**src/rtl/seq_multi_nbits.sv**
```systemverilog
// ============================================================================
//  Module   : seq_multi_nbits
//  Purpose  : Serial shift-and-add multiplier, BITS x BITS -> 2*BITS, with
//             unsigned/signed mode and a start/busy/done handshake.
//  Revision : 1.0  initial release
// ============================================================================
`default_nettype none

module seq_multi_nbits #(
    parameter int BITS = 8
) (
    input  logic              clk,
    input  logic              rst,
    input  logic              start_i,
    input  logic              signed_i,
    input  logic [BITS-1:0]   A_i,
    input  logic [BITS-1:0]   B_i,
    output logic              busy_o,
    output logic              done_o,
    output logic [2*BITS-1:0] Product_o
);

    localparam int                 c_cnt_w    = $clog2(BITS + 1);
    localparam logic [c_cnt_w-1:0] c_cnt_init = c_cnt_w'(BITS);
    localparam logic [c_cnt_w-1:0] c_cnt_one  = c_cnt_w'(1);

    localparam logic [1:0] c_idle = 2'd0;
    localparam logic [1:0] c_run  = 2'd1;
    localparam logic [1:0] c_fix  = 2'd2;
    localparam logic [1:0] c_done = 2'd3;

    logic [1:0]          r_state;
    logic [1:0]          w_next;
    logic [c_cnt_w-1:0]  r_cnt;
    logic [BITS-1:0]     r_mcand;
    logic [BITS-1:0]     r_mplier;
    logic [2*BITS:0]     r_acc;
    logic                r_neg;
    logic                r_done;
    logic [2*BITS-1:0]   r_prod;

    logic                w_accept;
    logic [BITS-1:0]     w_a_mag;
    logic [BITS-1:0]     w_b_mag;
    logic [BITS-1:0]     w_addend;
    logic [BITS:0]       w_sum;
    logic [2*BITS:0]     w_acc_step;
    logic [2*BITS-1:0]   w_fix_val;

    assign w_accept = start_i && ((r_state == c_idle) || (r_state == c_done));

    // Signed operands are reduced to magnitudes; -2^(BITS-1) maps to 2^(BITS-1),
    // which still fits in BITS unsigned bits.
    assign w_a_mag = (signed_i && A_i[BITS-1]) ? -A_i : A_i;
    assign w_b_mag = (signed_i && B_i[BITS-1]) ? -B_i : B_i;

    assign w_addend   = r_mplier[0] ? r_mcand : '0;
    assign w_sum      = r_acc[2*BITS:BITS] + {1'b0, w_addend};
    assign w_acc_step = {w_sum, r_acc[BITS-1:0]} >> 1;
    assign w_fix_val  = r_neg ? -r_acc[2*BITS-1:0] : r_acc[2*BITS-1:0];

    // State register
    always_ff @(posedge clk or posedge rst) begin
        if (rst) begin
            r_state <= c_idle;
        end else begin
            r_state <= w_next;
        end
    end

    // Next-state logic
    always_comb begin
        w_next = r_state;
        case (r_state)
            c_idle:  if (w_accept) w_next = c_run;
            c_run:   if (r_cnt == c_cnt_one) w_next = c_fix;
            c_fix:   w_next = c_done;
            c_done:  if (w_accept) w_next = c_run;
            default: w_next = c_idle;
        endcase
    end

    // Output logic
    always_comb begin
        busy_o = (r_state == c_run) || (r_state == c_fix);
    end

    assign done_o    = r_done;
    assign Product_o = r_prod;

    // Datapath: operand capture, iteration and result write-back
    always_ff @(posedge clk or posedge rst) begin
        if (rst) begin
            r_cnt    <= '0;
            r_mcand  <= '0;
            r_mplier <= '0;
            r_acc    <= '0;
            r_neg    <= 1'b0;
            r_done   <= 1'b0;
            r_prod   <= '0;
        end else begin
            if (w_accept) begin
                r_mcand  <= w_a_mag;
                r_mplier <= w_b_mag;
                r_neg    <= signed_i && (A_i[BITS-1] ^ B_i[BITS-1]);
                r_cnt    <= c_cnt_init;
                r_acc    <= '0;
            end else if (r_state == c_run) begin
                r_acc    <= w_acc_step;
                r_mplier <= r_mplier >> 1;
                r_cnt    <= r_cnt - c_cnt_one;
            end
            if (r_state == c_fix) begin
                r_prod <= w_fix_val;
            end
            r_done <= (r_state == c_fix);
        end
    end

endmodule

`default_nettype wire

```
**config.mk**
```make
export PLATFORM = asap7
export DESIGN_NAME = seq_multi_nbits
export DESIGN_NICKNAME = d
export VERILOG_FILES = /design/src/rtl/seq_multi_nbits.sv
export SDC_FILE = /design/constraint.sdc
export NUM_CORES = 1
export LEC_CHECK = 0
export BUFFER_PORTS_ARGS = -buffer_cell BUFx2_ASAP7_75t_R
export CAP_MARGIN = 40
export CORE_UTILIZATION = 35
export CORNER = TC
export DETAILED_ROUTE_END_ITERATION = 8
export GPL_ROUTABILITY_DRIVEN = 0
export PLACE_DENSITY_LB_ADDON = 0.15
export SKIP_LAST_GASP = 1
export SYNTH_ARGS = -nofsm -noshare
export SYNTH_HDL_FRONTEND = slang
export SYNTH_SLANG_ARGS = --single-unit
```
**constraint.sdc**
```tcl
# times in ps, capacitances in fF
create_clock -name clk -period 263 [get_ports clk]
set_input_delay 39.45 -clock clk [delete_from_list [all_inputs] [get_ports clk]]
set_output_delay 39.45 -clock clk [all_outputs]
set_load 2 [all_outputs]
```
**asap7_excerpts/config.mk**
```make
# Some lines of asap7/config.mk
# The design's config.mk overrides what is set with ?=.
export DONT_USE_CELLS          = *x1p*_ASAP7* *xp*_ASAP7*
export DONT_USE_CELLS          += SDF* ICG*
export MIN_ROUTING_LAYER       ?= M2
export MIN_CLK_ROUTING_LAYER   ?= M4
export MAX_ROUTING_LAYER       ?= M7
```
**asap7_excerpts/tech.lef**
```lef
# Some lines of asap7/lef/asap7_tech_1x_201209.lef
LAYER M1
  TYPE ROUTING ;
  DIRECTION VERTICAL ;
  PITCH 0.036 ;
  WIDTH 0.018 ;
END M1
LAYER M2
  TYPE ROUTING ;
  DIRECTION HORIZONTAL ;
  WIDTH 0.018 ;
  PITCH 0.045 0.036 ;
END M2
LAYER M3
  TYPE ROUTING ;
  DIRECTION VERTICAL ;
  PITCH 0.036 ;
  WIDTH 0.018 ;
END M3
LAYER M4
  TYPE ROUTING ;
  DIRECTION HORIZONTAL ;
  PITCH 0.048 ;
  WIDTH 0.024 ;
END M4
LAYER M5
  TYPE ROUTING ;
  DIRECTION VERTICAL ;
  PITCH 0.048 ;
  WIDTH 0.024 ;
END M5
LAYER M6
  TYPE ROUTING ;
  DIRECTION HORIZONTAL ;
  PITCH 0.064 ;
  WIDTH 0.032 ;
END M6
LAYER M7
  TYPE ROUTING ;
  DIRECTION VERTICAL ;
  PITCH 0.064 ;
  WIDTH 0.032 ;
  TYPE ROUTING ;
  DIRECTION VERTICAL ;
END M7
# Some lines of asap7/lef/asap7sc7p5t_28_R_1x_220121a.lef
SITE asap7sc7p5t
  CLASS CORE ;
  SIZE 0.054 BY 0.270 ;
END asap7sc7p5t
```
**asap7_excerpts/setRC.tcl**
```tcl
# Some lines of asap7/setRC.tcl
# Resistance in kohm and capacitance in fF, per um of wire. Final timing uses extracted values instead.
set_layer_rc -layer M2 -resistance 4.62311E-02 -capacitance 1.84542E-01
set_layer_rc -layer M3 -resistance 3.63251E-02 -capacitance 1.53955E-01
set_layer_rc -layer M4 -resistance 2.03083E-02 -capacitance 1.89434E-01
set_layer_rc -layer M5 -resistance 1.93005E-02 -capacitance 1.71593E-01
set_layer_rc -layer M6 -resistance 1.18619E-02 -capacitance 1.76146E-01
set_layer_rc -layer M7 -resistance 1.25311E-02 -capacitance 1.47030E-01
set_wire_rc -signal -resistance 3.23151E-02 -capacitance 1.73323E-01
set_wire_rc -clock -resistance 5.13971E-02 -capacitance 1.44549E-01
```
**asap7_excerpts/cells.lib**
```liberty
/* An excerpt, not the whole library; the values are those that the flow read. It holds, for a
   selection of cell families, the type with the most total area after synthesis of run 1. It also
   covers part of the worst setup path after layout of run 1. Delay tables are given for some arcs
   of that path. Where several tables fit an arc's edges, the slowest sets its delay; tables that
   set no delay on this path are left out. The other tables are samples, cut to their first index
   points. Units and nominal conditions, the same in each file, are given once. Everything else is
   left out. */
/* asap7/lib/NLDM/asap7sc7p5t_AO_RVT_TT_nldm_211120.lib.gz */
library (asap7sc7p5t_AO_RVT_TT_nldm_211120) {
  delay_model : table_lookup;
  capacitive_load_unit (1,ff);
  leakage_power_unit : "1pW";
  time_unit : "1ps";
  voltage_unit : "1V";
  nom_temperature : 25;
  nom_voltage : 0.7;
  operating_conditions (PVT_0P7V_25C) {
    process : 1;
    temperature : 25;
    voltage : 0.7;
  }
  lu_table_template (delay_template_7x7_x1) {
    variable_1 : input_net_transition;
    variable_2 : total_output_net_capacitance;
  }
  power_lut_template (power_template_7x7_x1) {
    variable_1 : input_transition_time;
    variable_2 : total_output_net_capacitance;
  }
  cell (AO21x1_ASAP7_75t_R) {
    area : 0.08748;
    leakage_power () {
      value : 121.333;
    }
    pin (Y) {
      direction : output;
      function : "(A1 * A2) + (B)";
      internal_power () {
        related_pin : "B";
        when : "(!A1 * !A2)";
        rise_power (power_template_7x7_x1) {
          index_1 ("5, 10, 20");
          index_2 ("0.72, 1.44, 2.88");
          values ( \
            "0.101072, 0.105126, 0.108445", \
            "0.096912, 0.100737, 0.104178", \
            "0.092836, 0.0960597, 0.100402" \
          );
        }
      }
    }
    pin (A1) {
      direction : input;
      capacitance : 0.556025;
      rise_capacitance : 0.556025;
      fall_capacitance : 0.547479;
    }
    pin (A2) {
      direction : input;
      capacitance : 0.57002;
      rise_capacitance : 0.57002;
      fall_capacitance : 0.56961;
    }
    pin (B) {
      direction : input;
      capacitance : 0.570737;
      rise_capacitance : 0.56451;
      fall_capacitance : 0.570737;
    }
  }
  cell (AO32x1_ASAP7_75t_R) {
    area : 0.11664;
    pin (Y) {
      direction : output;
      function : "(A1 * A2 * A3) + (B1 * B2)";
      timing () {
        related_pin : "B1";
        timing_sense : positive_unate;
        timing_type : combinational;
        when : "(A1 * A2 * !A3 * B2)";
        cell_rise (delay_template_7x7_x1) {
          index_1 ("5, 10, 20, 40, 80, 160, 320");
          index_2 ("0.72, 1.44, 2.88, 5.76, 11.52, 23.04, 46.08");
          values ( \
            "22.8149, 26.7738, 33.4418, 45.3879, 68.2993, 113.722, 204.447", \
            "24.3975, 28.3548, 35.023, 46.9816, 69.9003, 115.316, 206.045", \
            "27.4928, 31.416, 38.1013, 50.0674, 72.9911, 118.434, 209.165", \
            "33.0769, 37.0781, 43.7982, 55.8024, 78.7495, 124.196, 214.93", \
            "40.7469, 44.8893, 51.7971, 64.0527, 87.1666, 132.56, 223.269", \
            "51.1374, 55.6037, 62.7377, 75.0763, 98.302, 144.04, 234.783", \
            "64.6468, 69.7932, 77.6064, 90.3568, 113.556, 159.222, 250.264" \
          );
        }
      }
    }
    pin (A1) {
      direction : input;
      capacitance : 0.502399;
      rise_capacitance : 0.498511;
      fall_capacitance : 0.502399;
    }
    pin (A2) {
      direction : input;
      capacitance : 0.416872;
      rise_capacitance : 0.416872;
      fall_capacitance : 0.413182;
    }
    pin (A3) {
      direction : input;
      capacitance : 0.465327;
      rise_capacitance : 0.465327;
      fall_capacitance : 0.461051;
    }
    pin (B1) {
      direction : input;
      capacitance : 0.443051;
      rise_capacitance : 0.443051;
      fall_capacitance : 0.443037;
    }
    pin (B2) {
      direction : input;
      capacitance : 0.401133;
      rise_capacitance : 0.401133;
      fall_capacitance : 0.395474;
    }
  }
}
/* asap7/lib/NLDM/asap7sc7p5t_INVBUF_RVT_TT_nldm_220122.lib.gz */
library (asap7sc7p5t_INVBUF_RVT_TT_nldm_211120) {
  lu_table_template (delay_template_7x7_x1) {
    variable_1 : input_net_transition;
    variable_2 : total_output_net_capacitance;
  }
  cell (BUFx6f_ASAP7_75t_R) {
    area : 0.1458;
    pin (Y) {
      direction : output;
      function : "A";
      timing () {
        related_pin : "A";
        timing_sense : positive_unate;
        timing_type : combinational;
        cell_fall (delay_template_7x7_x1) {
          index_1 ("5, 10, 20, 40, 80, 160, 320");
          index_2 ("2.88, 5.76, 11.52, 23.04, 46.08, 92.16, 184.32");
          values ( \
            "15.8558, 18.1043, 21.8641, 28.5753, 41.4033, 66.7055, 117.228", \
            "17.6858, 19.9362, 23.7036, 30.4251, 43.2495, 68.5685, 119.083", \
            "21.2604, 23.4789, 27.2467, 33.9522, 46.7578, 72.028, 122.543", \
            "27.2737, 29.6023, 33.501, 40.2615, 53.0502, 78.4474, 128.971", \
            "35.5785, 38.1133, 42.1747, 49.1103, 61.9839, 87.2891, 137.748", \
            "46.8189, 49.6562, 54.0969, 61.3466, 74.2953, 99.6163, 150.213", \
            "62.2754, 65.5446, 70.569, 78.3292, 91.6669, 116.761, 167" \
          );
        }
      }
    }
    pin (A) {
      direction : input;
      capacitance : 1.20287;
      rise_capacitance : 1.20169;
      fall_capacitance : 1.20287;
    }
  }
}
/* asap7/lib/NLDM/asap7sc7p5t_SEQ_RVT_TT_nldm_220123.lib */
library (asap7sc7p5t_SEQ_RVT_TT_nldm_220123) {
  power_lut_template (passive_power_template_7x1) {
    variable_1 : input_transition_time;
  }
  cell (DFFASRHQNx1_ASAP7_75t_R) {
    area : 0.37908;
    leakage_power () {
      value : 288.555;
    }
    pin (QN) {
      direction : output;
      function : "IQN";
    }
    pin (CLK) {
      direction : input;
      capacitance : 0.462899;
      rise_capacitance : 0.462899;
      fall_capacitance : 0.461096;
      internal_power () {
        when : "(!D * !RESETN * !SETN * !QN)";
        rise_power (passive_power_template_7x1) {
          index_1 ("5, 10");
          values ( \
            "0.267014, 0.264108" \
          );
        }
      }
    }
    pin (D) {
      direction : input;
      capacitance : 0.561679;
      rise_capacitance : 0.561679;
      fall_capacitance : 0.558755;
    }
    pin (RESETN) {
      direction : input;
      capacitance : 0.73979;
      rise_capacitance : 0.73979;
      fall_capacitance : 0.737324;
    }
    pin (SETN) {
      direction : input;
      capacitance : 1.07945;
      rise_capacitance : 1.07724;
      fall_capacitance : 1.07945;
    }
    ff (IQN,IQNN) {
      clear : "!SETN";
      clocked_on : "CLK";
      next_state : "!D";
      preset : "!RESETN";
    }
  }
}
/* asap7/lib/NLDM/asap7sc7p5t_SIMPLE_RVT_TT_nldm_211120.lib.gz */
library (asap7sc7p5t_SIMPLE_RVT_TT_nldm_211120) {
  cell (XOR2x2_ASAP7_75t_R) {
    area : 0.16038;
    leakage_power () {
      value : 239.295;
    }
    pin (Y) {
      direction : output;
      function : "(A * !B) + (!A * B)";
    }
    pin (A) {
      direction : input;
      capacitance : 0.920837;
      rise_capacitance : 0.839147;
      fall_capacitance : 0.920837;
    }
    pin (B) {
      direction : input;
      capacitance : 0.972031;
      rise_capacitance : 0.972031;
      fall_capacitance : 0.964337;
    }
  }
}
```
=== Cells and area after synthesis of run 1, for the excerpt's cell types ===
{| class="wikitable"
|+ Instances and area
! cell !! number !! area (um2)
|-
| DFFASRHQNx1 || 56 || 21.228
|-
| AO21x1 || 37 || 3.237
|-
| XOR2x2 || 17 || 2.726
|-
| AO32x1 || 10 || 1.166
|-
| BUFx6f || 4 || 0.583
|-
| types not in the excerpt (37) || 261 || 26.084
|-
| total || 385 || 55.025
|}

=== Slew, load and delay along the final worst setup path of run 1 ===
Loads are pin plus wire capacitance. Wire resistance can move a delay away from a plain table lookup.

* Path kind: register -> register
* Launch clock arrival: 59.5 ps

{| class="wikitable"
|+ Arc by arc
! cell !! pins !! edge in and out !! wire delay to the input (ps) !! input slew (ps) !! fanout !! output load (fF) !! arc delay (ps) !! output arrival (ps)
|-
| DFFASRHQNx1 || CLK -> QN || rise -> fall || 0.0 || 31.2 || 2 || 2.03 || 70.0 || 129.5
|-
| BUFx6f || A -> Y || fall -> fall || 0.1 || 32.7 || 14 || 12.13 || 30.7 || 160.4
|-
| NOR2x1 || B -> Y || fall -> rise || 1.6 || 20.8 || 3 || 3.06 || 22.4 || 184.4
|-
| AND2x2 || B -> Y || rise -> rise || 0.2 || 37.2 || 1 || 0.51 || 26.1 || 210.8
|-
| AO32x1 || B1 -> Y || rise -> rise || 0.0 || 8.6 || 3 || 2.75 || 33.9 || 244.7
|-
| AND5x1 || D -> Y || rise -> rise || 0.3 || 31.2 || 1 || 0.78 || 44.4 || 289.3
|-
| OR3x1 || B -> Y || rise -> rise || 0.1 || 17.0 || 1 || 0.63 || 17.3 || 306.7
|}

* Arrival: 306.7 ps
* Data required time: 307.7 ps
* Slack: 1.0 ps

==> run metrics, run 1 <==
pin count of the biggest net entering global routing 57; share of cells above drive strength 1 38.5%; DR vias/cell 6.48; clock network latency to the later pin of the worst-skew pair 61 ps; Least-Margin Pin Slew 104 ps; initial DRC count 99; Worst setup SP type flip-flop; die area 211 µm²; core footprint 155 µm²; crit path cell chain BUFx6f -> NOR2x1 -> AND2x2 -> AO32x1 -> AND5x1 -> OR3x1; Mean Syn Cell Area 0.143 µm²; Leak 0.0452 µW; fmax 3820 MHz; CP endpoint kind flip-flop; final hold viol count 0; Ant. Diodes 0; FFs w/ async S/R, synth 100%; worst endpoint required time 308 ps; Yosys reg bits 56; final net count 528; FP Rows 46; WHS Path Cells 3; largest area contributor in the netlist DFFASRHQNx1; global route overflow 0; CTS sink cnt 56; Root Buffer BUFx4; Yosys cell types 42; Post-Syn Instances 385; CTS Buf Count 5; CP max FO 14; Power Total 1950 µW; final cell count without fillers 601; Final ANT Viol Nets 0; ys flop type DFFASRHQNx1; via count 3894; IO buf count 37; RSZ-0062 raised after global routing yes; Initial Util 35.5%; vias in the first global route 3548; clock skew 4.62 ps; CP peak stage delay 70 ps; # setup viols final 0; Slowest-stage cell, CP DFFASRHQNx1; Die H 14.5 µm; CTS tree done; Pre-antenna DRT Iters 2; top-count cell post-synth DFFASRHQNx1; Post-Syn Area 55.0 µm²; Rel. slew slack 67.5%; Worst Hold Class in2reg; Worst R2R Path Depth 6; average wire per cell in the routed design 1.78 µm; final worst path period need 262 ps; Setup CP Type reg2reg; Worst-path clk slew 31 ps; top cell type's share of synthesized area 38.6%; fillers 823; Peak VDD IR 0.00524 V; overall global routing resource usage 6.33%; Worst Path Arrival 307 ps; sequential element share of the synthesized area 38.6%; Residual DRC 0; Yosys Warn Count 1; first-pass GRT wire length 1730 µm; Die Span X 14.5 µm; dpl cells 579; final slew viol count 0; deepest clock path buffer count 2; HPWL Detailed 816 µm; # H-tree levels 2; ranking of synthesized cells by area DFFASRHQNx1, AO21x1, XOR2x2; final period utilization 99.6%; IO Count 38; Post-synth top cells DFFASRHQNx1, INVx1, AO21x1, AND2x2, AND3x1; P&R area growth vs syn 20.4%; Hold Path Sink r_mplier[7]$_DFFE_PP0P_; status finished, final reports clean; reg2reg setup slack 1 ps; reg2reg end r_acc[14]$_DFFE_PP0P_; total negative slack 0 ps; HP Start B_i[6]; reg-to-reg critical path startpoint r_mplier[0]$_DFFE_PP0P_; Max Cap Viol 0; Power Dens Cells 29500 nW/µm²; Post-Route WL 1070 µm; post-layout util 42.8%
## cell usage in the layout, fill, tap and decap left out, types with 12 or more instances in the layout
cell / count
AND2x2: 19
AND3x1: 20
AO21x1: 37
BUFx2: 38
BUFx3: 41
DFFASRHQNx1: 56
INVx1: 43
NAND2x1: 16
NOR2x1: 13
OA211x2: 12
OA21x2: 13
OR3x1: 15
TIEHIx1: 56
XNOR2x2: 12
XOR2x2: 17
## layer usage
layer	GRT usage [%]	vias up	wire (µm)
M3	12.1	118	506
M1	-	1506	-
M4	1.71	24	60
M7	0	-	0
M5	1.72	0	27
M2	15.3	2246	474
M6	0	0	0
## critical path, delay by kind of cell, from the launching register on
family | cells | cell delay [ps]
AO/OA/AOI/OAI | 1 | 34
buffers and inverters | 1 | 31
AND/OR/NAND/NOR | 4 | 110
flip-flops | 1 | 70
## registers in the layout, summed over array words and instances (netlist names)
| register | flops |
|---|---|
| r_mplier | 8 |
| r_state | 2 |
| r_mcand | 8 |
| done_o | 1 |
| Product_o | 16 |
| r_acc | 16 |
| r_cnt | 4 |
| r_neg | 1 |
## final cells by class
cell class              instances  area (µm²)  share of cell area [%]
clock inverters                 1       0.117                   0.176
repair buffers                 87        7.52                    11.4
inverters                      46        2.06                    3.10
well taps                      92        2.68                    4.05
multi-input cells             256        29.3                    44.2
clock buffers                   7       0.889                    1.34
tie cells                      56        2.45                    3.70
flip-flops and latches         56        21.2                    32.0
## timing repair
item / in CTS / in global routing
resized for setup: 1 / 6
endpoints found under the setup margin: 4 / 15
hold buffers: 1 / 1
pin swaps: 1 / 1
hold endpoints to repair: 1 / 1
setup buffers: 8 / 4
## cells by family after synthesis
group | synth area share (%)
xor+xnor | 10.7
simple gates | 17.5
compound gates | 24.2
flops | 38.6
other cells | 0.0795
fa+ha+maj | 0.715
buf+inv | 8.21
## where the power goes
| part | leakage (µW) | total, µW | switching (µW) | internal, µW |
|---|---|---|---|---|
| clock network | 0.00130 | 150 | 84.2 | 66.2 |
| logic | 0.0345 | 1300 | 610 | 688 |
| registers | 0.00950 | 504 | 94.3 | 409 |
## worst max path at each step
stage,from,endpoint,slack (ps),depth (start not counted)
final,r_mplier[0]$_DFFE_PP0P_,r_acc[14]$_DFFE_PP0P_,1,6
after floorplan,r_acc[0]$_DFFE_PP0P_,Product_o[12]$_DFFE_PP0P_,0.3,6
after CTS,r_state[0]$_DFFE_PP0P_,busy_o,-0.2,4
after global routing,r_mplier[0]$_DFFE_PP0P_,r_acc[14]$_DFFE_PP0P_,-6,6
after global placement,r_mplier[0]$_DFFE_PP0P_,r_acc[12]$_DFFE_PP0P_,1,6
after detailed placement,r_mplier[0]$_DFFE_PP0P_,r_acc[12]$_DFFE_PP0P_,-3,6
## stage by stage
step / setup WS (ps) / hold WS [ps] / cell area [µm²]
after CTS: -0.222 / 2.48 / 65.6
after global routing: -5.70 / 1.99 / 66.2
after floorplan: 0.314 / 50.1 / 57.4
after global placement: 1.44 / 69.8 / 63.8
final: 0.961 / 5.35 / 66.2
after detailed placement: -2.68 / 70.3 / 63.8
Note: power is estimated with default switching activity, not from simulation.
==> inputs of run 2 (changes only) <==
--- a/config.mk
+++ b/config.mk
@@ -11,7 +11,6 @@
 export CORNER = TC
 export DETAILED_ROUTE_END_ITERATION = 8
 export GPL_ROUTABILITY_DRIVEN = 0
-export PLACE_DENSITY_LB_ADDON = 0.15
 export SKIP_LAST_GASP = 1
 export SYNTH_ARGS = -nofsm -noshare
 export SYNTH_HDL_FRONTEND = slang
==> run 2 against run 1 <==
The run now ends with negative hold slack unresolved. Hold slack got worse by 6.0 ps. Setup slack improved by 3.1 ps. Die area did not move. Critical path depth did not move. Combinational power barely moved. Global-route usage fell by 0.51 points. Routed wire length fell by 7.0%.
==> run metrics, run 2 (synthesis gave the netlist of run 1 again) <==
share of cells above drive strength 1 38.3% (was 38.5%); worst path buffer plus inverter count 1 (unchanged); Setup CP Type reg2reg (unchanged); core footprint 155 µm² (unchanged); crit path cell chain BUFx6f -> NOR2x1 -> XNOR2x2 -> OA31x2 -> AO222x2 -> AO211x2 (was BUFx6f -> NOR2x1 -> AND2x2 -> AO32x1 -> AND5x1 -> OR3x1); worst slack at placement 8.30 ps (was -2.68 ps); Least-Margin Pin Slew 108 ps (was 104 ps); overall global routing resource usage 5.82% (was 6.33%); HPWL Detailed 778 µm (was 816 µm); Power Dens Cells 29100 nW/µm² (was 29500 nW/µm²); vias in the first global route 3515 (was 3548); CTS Buf Count 5 (unchanged); final worst slack 4.06 ps (was 0.961 ps); Initial Util 35.5% (unchanged); die area 211 µm² (unchanged); final period utilization 98.5% (was 99.6%); Comb pwr share 66.9% (was 66.5%); Worst Hold Class in2async (was in2reg); Residual DRC 0 (unchanged); fmax 3860 MHz (was 3820 MHz); Worst setup SP type flip-flop (unchanged); Final ANT Viol Nets 0 (unchanged); Die H 14.5 µm (unchanged); clock network latency to the later pin of the worst-skew pair 60 ps (was 61 ps); post-cts hold buffer count 0 (was 1); CP peak stage delay 71 ps (was 70 ps); P&R area growth vs syn 19.2% (was 20.4%); status finished with violations (was finished, final reports clean); Power Total 1910 µW (was 1950 µW); CP endpoint kind flip-flop (unchanged); Slowest-stage cell, CP DFFASRHQNx1 (unchanged); Post-Route WL 993 µm (was 1070 µm); family with the most delay on the worst path compound AO/OA/AOI/OAI gates (was simple AND/OR/NAND/NOR gates); CTS sink cnt 56 (unchanged); reg2reg setup slack 4 ps (was 1 ps); Root Buffer BUFx4 (unchanged); Fin Hold WS -0.683 ps (was 5.35 ps); P_sw 777 µW (was 789 µW); Peak VDD IR 0.00531 V (was 0.00524 V); Switching Share 40.7% (was 40.4%); Ant. Diodes 0 (unchanged); Rel. slew slack 66.4% (was 67.5%); Pre-antenna DRT Iters 4 (was 2); Int Power 1130 µW (was 1160 µW); Worst-path clk slew 31 ps (about the same); FP Rows 46 (unchanged); clock skew 4.39 ps (was 4.62 ps); register share of total power 26.6% (was 25.8%); global route overflow 0 (unchanged); IO Count 38 (unchanged); CTS tree done (unchanged); Leak 0.0442 µW (was 0.0452 µW); # setup viols final 0 (unchanged); Crit path depth 6 (unchanged); commonest non-fill, non-tap cells in the layout DFFASRHQNx1, TIEHIx1, INVx1, BUFx3, BUFx2 (unchanged); Max Cap Viol 0 (unchanged); via count 3822 (was 3894); Worst Path Arrival 317 ps (was 307 ps); fillers 799 (was 823); final hold viol count 1 (was 0); CP max FO 10 (was 14); IO buf count 37 (unchanged); final slew viol count 0 (unchanged); first-pass GRT wire length 1640 µm (was 1730 µm); Worst R2R Path Depth 6 (unchanged); average wire per cell in the routed design 1.67 µm (was 1.78 µm); final worst path period need 259 ps (was 262 ps); Die Span X 14.5 µm (unchanged); deepest clock path buffer count 2 (unchanged); initial DRC count 43 (was 99); DR vias/cell 6.41 (was 6.48); # H-tree levels 2 (unchanged); RSZ-0062 raised after global routing yes (unchanged); clock share of power 6.5% (was 7.7%); pin count of the biggest net entering global routing 57 (unchanged); failing checks negative hold slack; final net count 523 (was 528); worst endpoint required time 321 ps (was 308 ps)
[run 2: path summary, 6_finish.rpt]
kind | startpoint | endpoint
worst min register to register | Product_o[1]$_DFFE_PP0P_ | Product_o[1]$_DFFE_PP0P_
worst max-delay path | r_mplier[0]$_DFFE_PP0P_ | r_acc[13]$_DFFE_PP0P_
min in group clk | A_i[0] | r_mcand[0]$_DFFE_PP0P_
worst min-delay path | rst | r_acc[1]$_DFFE_PP0P_
worst max register to register | r_mplier[0]$_DFFE_PP0P_ | r_acc[13]$_DFFE_PP0P_
max in group asynchronous | rst | r_state[1]$_DFFE_PP0P_
[run 2: worst min-delay path, cell delays in order]
cell    delay, ps
BUFx2          16
INVx2           6
BUFx6f         35
[run 2: metrics by stage]
| step | TNS [ps] | cell area (µm²) | std cells | util (%) |
|---|---|---|---|---|
| final | 0 | 65.6 | 596 | 42.3 |
| after global routing | -6.18 | 65.6 | 596 | 42.3 |
| after CTS | 0 | 65.1 | 593 | 42.0 |
| after detailed placement | 0 | 64.1 | 583 | 41.4 |
| after global placement | 0 | 64.1 | 583 | 41.4 |
| after floorplan | 0 | 57.4 | 440 | - |
[run 2: power groups by stage]
stage | logic, µW | clock network [µW] | registers (µW)
floorplan | 1060 | 0 | 488
global placement | 1230 | 0 | 513
detailed placement | 1240 | 0 | 515
CTS | 1260 | 127 | 507
global route | 1340 | 133 | 516
finish | 1280 | 124 | 507
[run 2: repair_timing]
action                     in CTS  in global routing
resized for setup               2                  7
setup buffers                   2                  2
gates cloned                    0                  1
hold endpoints to repair        0                  0
setup endpoints to repair       1                 13
pin swaps                       1                  2
[run 2: metal layers]
layer	track usage (%)	wire, µm	vias up	part of all wire, %
M7	0	0	-	0
M5	1.55	22	0	2.2
M6	0	0	0	0
M3	11.2	477	148	48
M2	14.4	427	2157	43
M1	-	-	1496	-
M4	1.24	66	21	6.6
[run 2: cell type report]
cell class                 instances  area (µm²)  share of cell area, %
multi-input combinational        256        29.3                   44.8
clock inverter                     1       0.102                  0.156
inverter                          46        2.07                   3.16
tap                               92        2.68                   4.09
tie                               56        2.45                   3.74
sequential                        56        21.2                   32.4
clock buffer                       7       0.656                   1.00
timing repair buffer              82        7.03                   10.7
==> inputs of run 3 (changes only) <==
--- a/config.mk
+++ b/config.mk
@@ -7,10 +7,12 @@
 export LEC_CHECK = 0
 export BUFFER_PORTS_ARGS = -buffer_cell BUFx2_ASAP7_75t_R
 export CAP_MARGIN = 40
+export CORE_MARGIN = 1.2
 export CORE_UTILIZATION = 35
 export CORNER = TC
 export DETAILED_ROUTE_END_ITERATION = 8
 export GPL_ROUTABILITY_DRIVEN = 0
+export RECOVER_POWER = 25
 export SKIP_LAST_GASP = 1
 export SYNTH_ARGS = -nofsm -noshare
 export SYNTH_HDL_FRONTEND = slang
==> run 3 against run 2 <==
The run now ends clean. Routed wire length grew 6.3%. Total power shrank 0.73%. Via count grew 0.81%. Sequential power grew 1%. Clock skew shrank 0.60 ps. Critical path type unchanged. Critical endpoint unchanged. Largest cell class unchanged.
==> run metrics, run 3 (synthesis gave the netlist of run 1 again) <==
Worst-path clk slew 30 ps (was 31 ps); CTS Buf Count 5 (unchanged); vias in the first global route 3557 (was 3515); crit path cell chain OR2x2 -> MAJx2 -> OA211x2 -> AO222x2 -> AO211x2 (was BUFx6f -> NOR2x1 -> XNOR2x2 -> OA31x2 -> AO222x2 -> AO211x2); average wire per cell in the routed design 1.79 µm (was 1.67 µm); Setup CP Type reg2reg (unchanged); reg-to-reg critical path startpoint r_mcand[4]$_DFFE_PP0P_ (was r_mplier[0]$_DFFE_PP0P_); CP max FO 6 (was 10); worst path buffer plus inverter count 0 (was 1); HPWL Detailed 807 µm (was 778 µm); Die Span X 14.9 µm (was 14.5 µm); CTS tree done (unchanged); routed wl M4 54 µm (was 66 µm); CP peak stage delay 91 ps (was 71 ps); Final ANT Viol Nets 0 (unchanged); IO Count 38 (unchanged); P_sw 781 µW (was 777 µW); Slowest-stage cell, CP DFFASRHQNx1 (unchanged); CP endpoint kind flip-flop (unchanged); deepest clock path buffer count 2 (unchanged); IO buf count 37 (unchanged); WHS Path Cells 2; share of cells above drive strength 1 37.5% (was 38.3%); final slew viol count 0 (unchanged); initial DRC count 72 (was 43); RSZ-0062 raised after global routing yes (unchanged); CTS sink cnt 56 (unchanged); die area 223 µm² (was 211 µm²); P&R area growth vs syn 18.3% (was 19.2%); Int Power 1110 µW (was 1130 µW); Residual DRC 0 (unchanged); worst slack at placement 6.20 ps (was 8.30 ps); DR vias/cell 6.52 (was 6.41); core footprint 152 µm² (was 155 µm²); final period utilization 99.3% (was 98.5%); # setup viols final 0 (unchanged); Peak VDD IR 0.00652 V (was 0.00531 V); routed wl M3 542 µm (was 477 µm); Pre-antenna DRT Iters 4 (unchanged); family with the most delay on the worst path compound AO/OA/AOI/OAI gates (unchanged); Least-Margin Pin Slew 257 ps (was 108 ps); # H-tree levels 2 (unchanged); Rel. slew slack 19.7% (was 66.4%); Max Cap Viol 0 (unchanged); Power Total 1890 µW (was 1910 µW); crit path from r_mcand[4]$_DFFE_PP0P_ (was r_mplier[0]$_DFFE_PP0P_); Leak 0.0437 µW (was 0.0442 µW); worst endpoint required time 323 ps (was 321 ps); final hold viol count 0 (was 1); commonest non-fill, non-tap cells in the layout DFFASRHQNx1, TIEHIx1, INVx1, AO21x1, BUFx2 (was DFFASRHQNx1, TIEHIx1, INVx1, BUFx3, BUFx2); clock skew 3.79 ps (was 4.39 ps); Die H 14.9 µm (was 14.5 µm); clock share of power 6.3% (was 6.5%); Post-Route WL 1060 µm (was 993 µm); reg2reg setup slack 2 ps (was 4 ps); status finished, final reports clean (was finished with violations); Switching Share 41.3% (was 40.7%); FP Rows 45 (was 46); wl on M2 434 µm (was 427 µm); Worst Hold Class in2reg (was in2async); overall global routing resource usage 5.80% (was 5.82%); Comb pwr share 66.7% (was 66.9%); fmax 3830 MHz (was 3860 MHz); register share of total power 27.1% (was 26.6%); HP Start A_i[0]; post-cts hold buffer count 0 (unchanged); Worst setup SP type flip-flop (unchanged); final net count 521 (was 523); global route overflow 0 (unchanged); first-pass GRT wire length 1710 µm (was 1640 µm); pin count of the biggest net entering global routing 57 (unchanged); Power Dens Cells 29100 nW/µm² (about the same); final worst slack 1.89 ps (was 4.06 ps); Worst R2R Path Depth 5 (was 6); Fin Hold WS 3.09 ps (was -0.683 ps); Initial Util 36.3% (was 35.5%); via count 3853 (was 3822); reg2reg end r_acc[13]$_DFFE_PP0P_ (unchanged); Worst Path Arrival 321 ps (was 317 ps); clock network latency to the later pin of the worst-skew pair 60 ps (about the same); final worst path period need 261 ps (was 259 ps); Hold Path Sink r_mcand[0]$_DFFE_PP0P_; Ant. Diodes 0 (unchanged); Root Buffer BUFx4 (unchanged)
-- run 3: power groups by stage --
stage                     clock (µW)  sequential, µW  combinational [µW]
after detailed placement           0             522                1230
after floorplan                    0             488                1060
final                            118             513                1260
after CTS                        121             513                1250
after global routing             127             521                1320
after global placement             0             521                1220
-- run 3: what timing repair did --
item	4_1_cts	5_1_grt
setup buffers	2	1
hold endpoints to repair	0	0
pin swaps	1	1
gates cloned	0	2
endpoints found under the setup margin	1	14
gates resized for setup	2	4
-- run 3: cell type report --
type | instances | area (µm²)
Sequential cell | 56 | 21.2
Timing Repair Buffer | 79 | 6.69
Inverter | 46 | 2.04
Clock inverter | 2 | 0.146
Tap cell | 90 | 2.62
Fill cell | 775 | 86.5
Multi-Input combinational cell | 257 | 29.4
Tie cell | 56 | 2.45
Clock buffer | 5 | 0.510
-- run 3: worst max path at each step --
| stage | to | depth (start not counted) |
|---|---|---|
| 3_5_place_dp | r_acc[12]$_DFFE_PP0P_ | 6 |
| 6_report | r_acc[13]$_DFFE_PP0P_ | 5 |
| 4_1_cts | busy_o | 4 |
| 2_1_floorplan | Product_o[12]$_DFFE_PP0P_ | 6 |
| 3_3_place_gp | r_acc[12]$_DFFE_PP0P_ | 6 |
| 5_1_grt | busy_o | 4 |
-- run 3: per-layer routing --
metal | vias up | share of wire [%] | global-route usage (%)
M7 | - | 0 | 0
M6 | 0 | 0 | 0
M5 | 0 | 2.3 | 1.44
M4 | 25 | 5.1 | 1.17
M3 | 143 | 51 | 11.9
M2 | 2191 | 41 | 13.5
M1 | 1494 | - | -
-- run 3: worst register-to-register path: stages, from the launching register on --
cell and delay (ps):
DFFASRHQNx1 91, OR2x2 40, MAJx2 32, OA211x2 34, AO222x2 41, AO211x2 24
-- run 3: per-stage QoR --
step	std cells	util, %	TNS, ps	area, µm²
after floorplan	440	-	0	57.4
after global placement	579	42.2	0	63.9
after detailed placement	579	42.2	0	63.9
after CTS	588	42.8	0	64.8
after global routing	591	42.9	-4.94	65.1
final	591	42.9	0	65.1
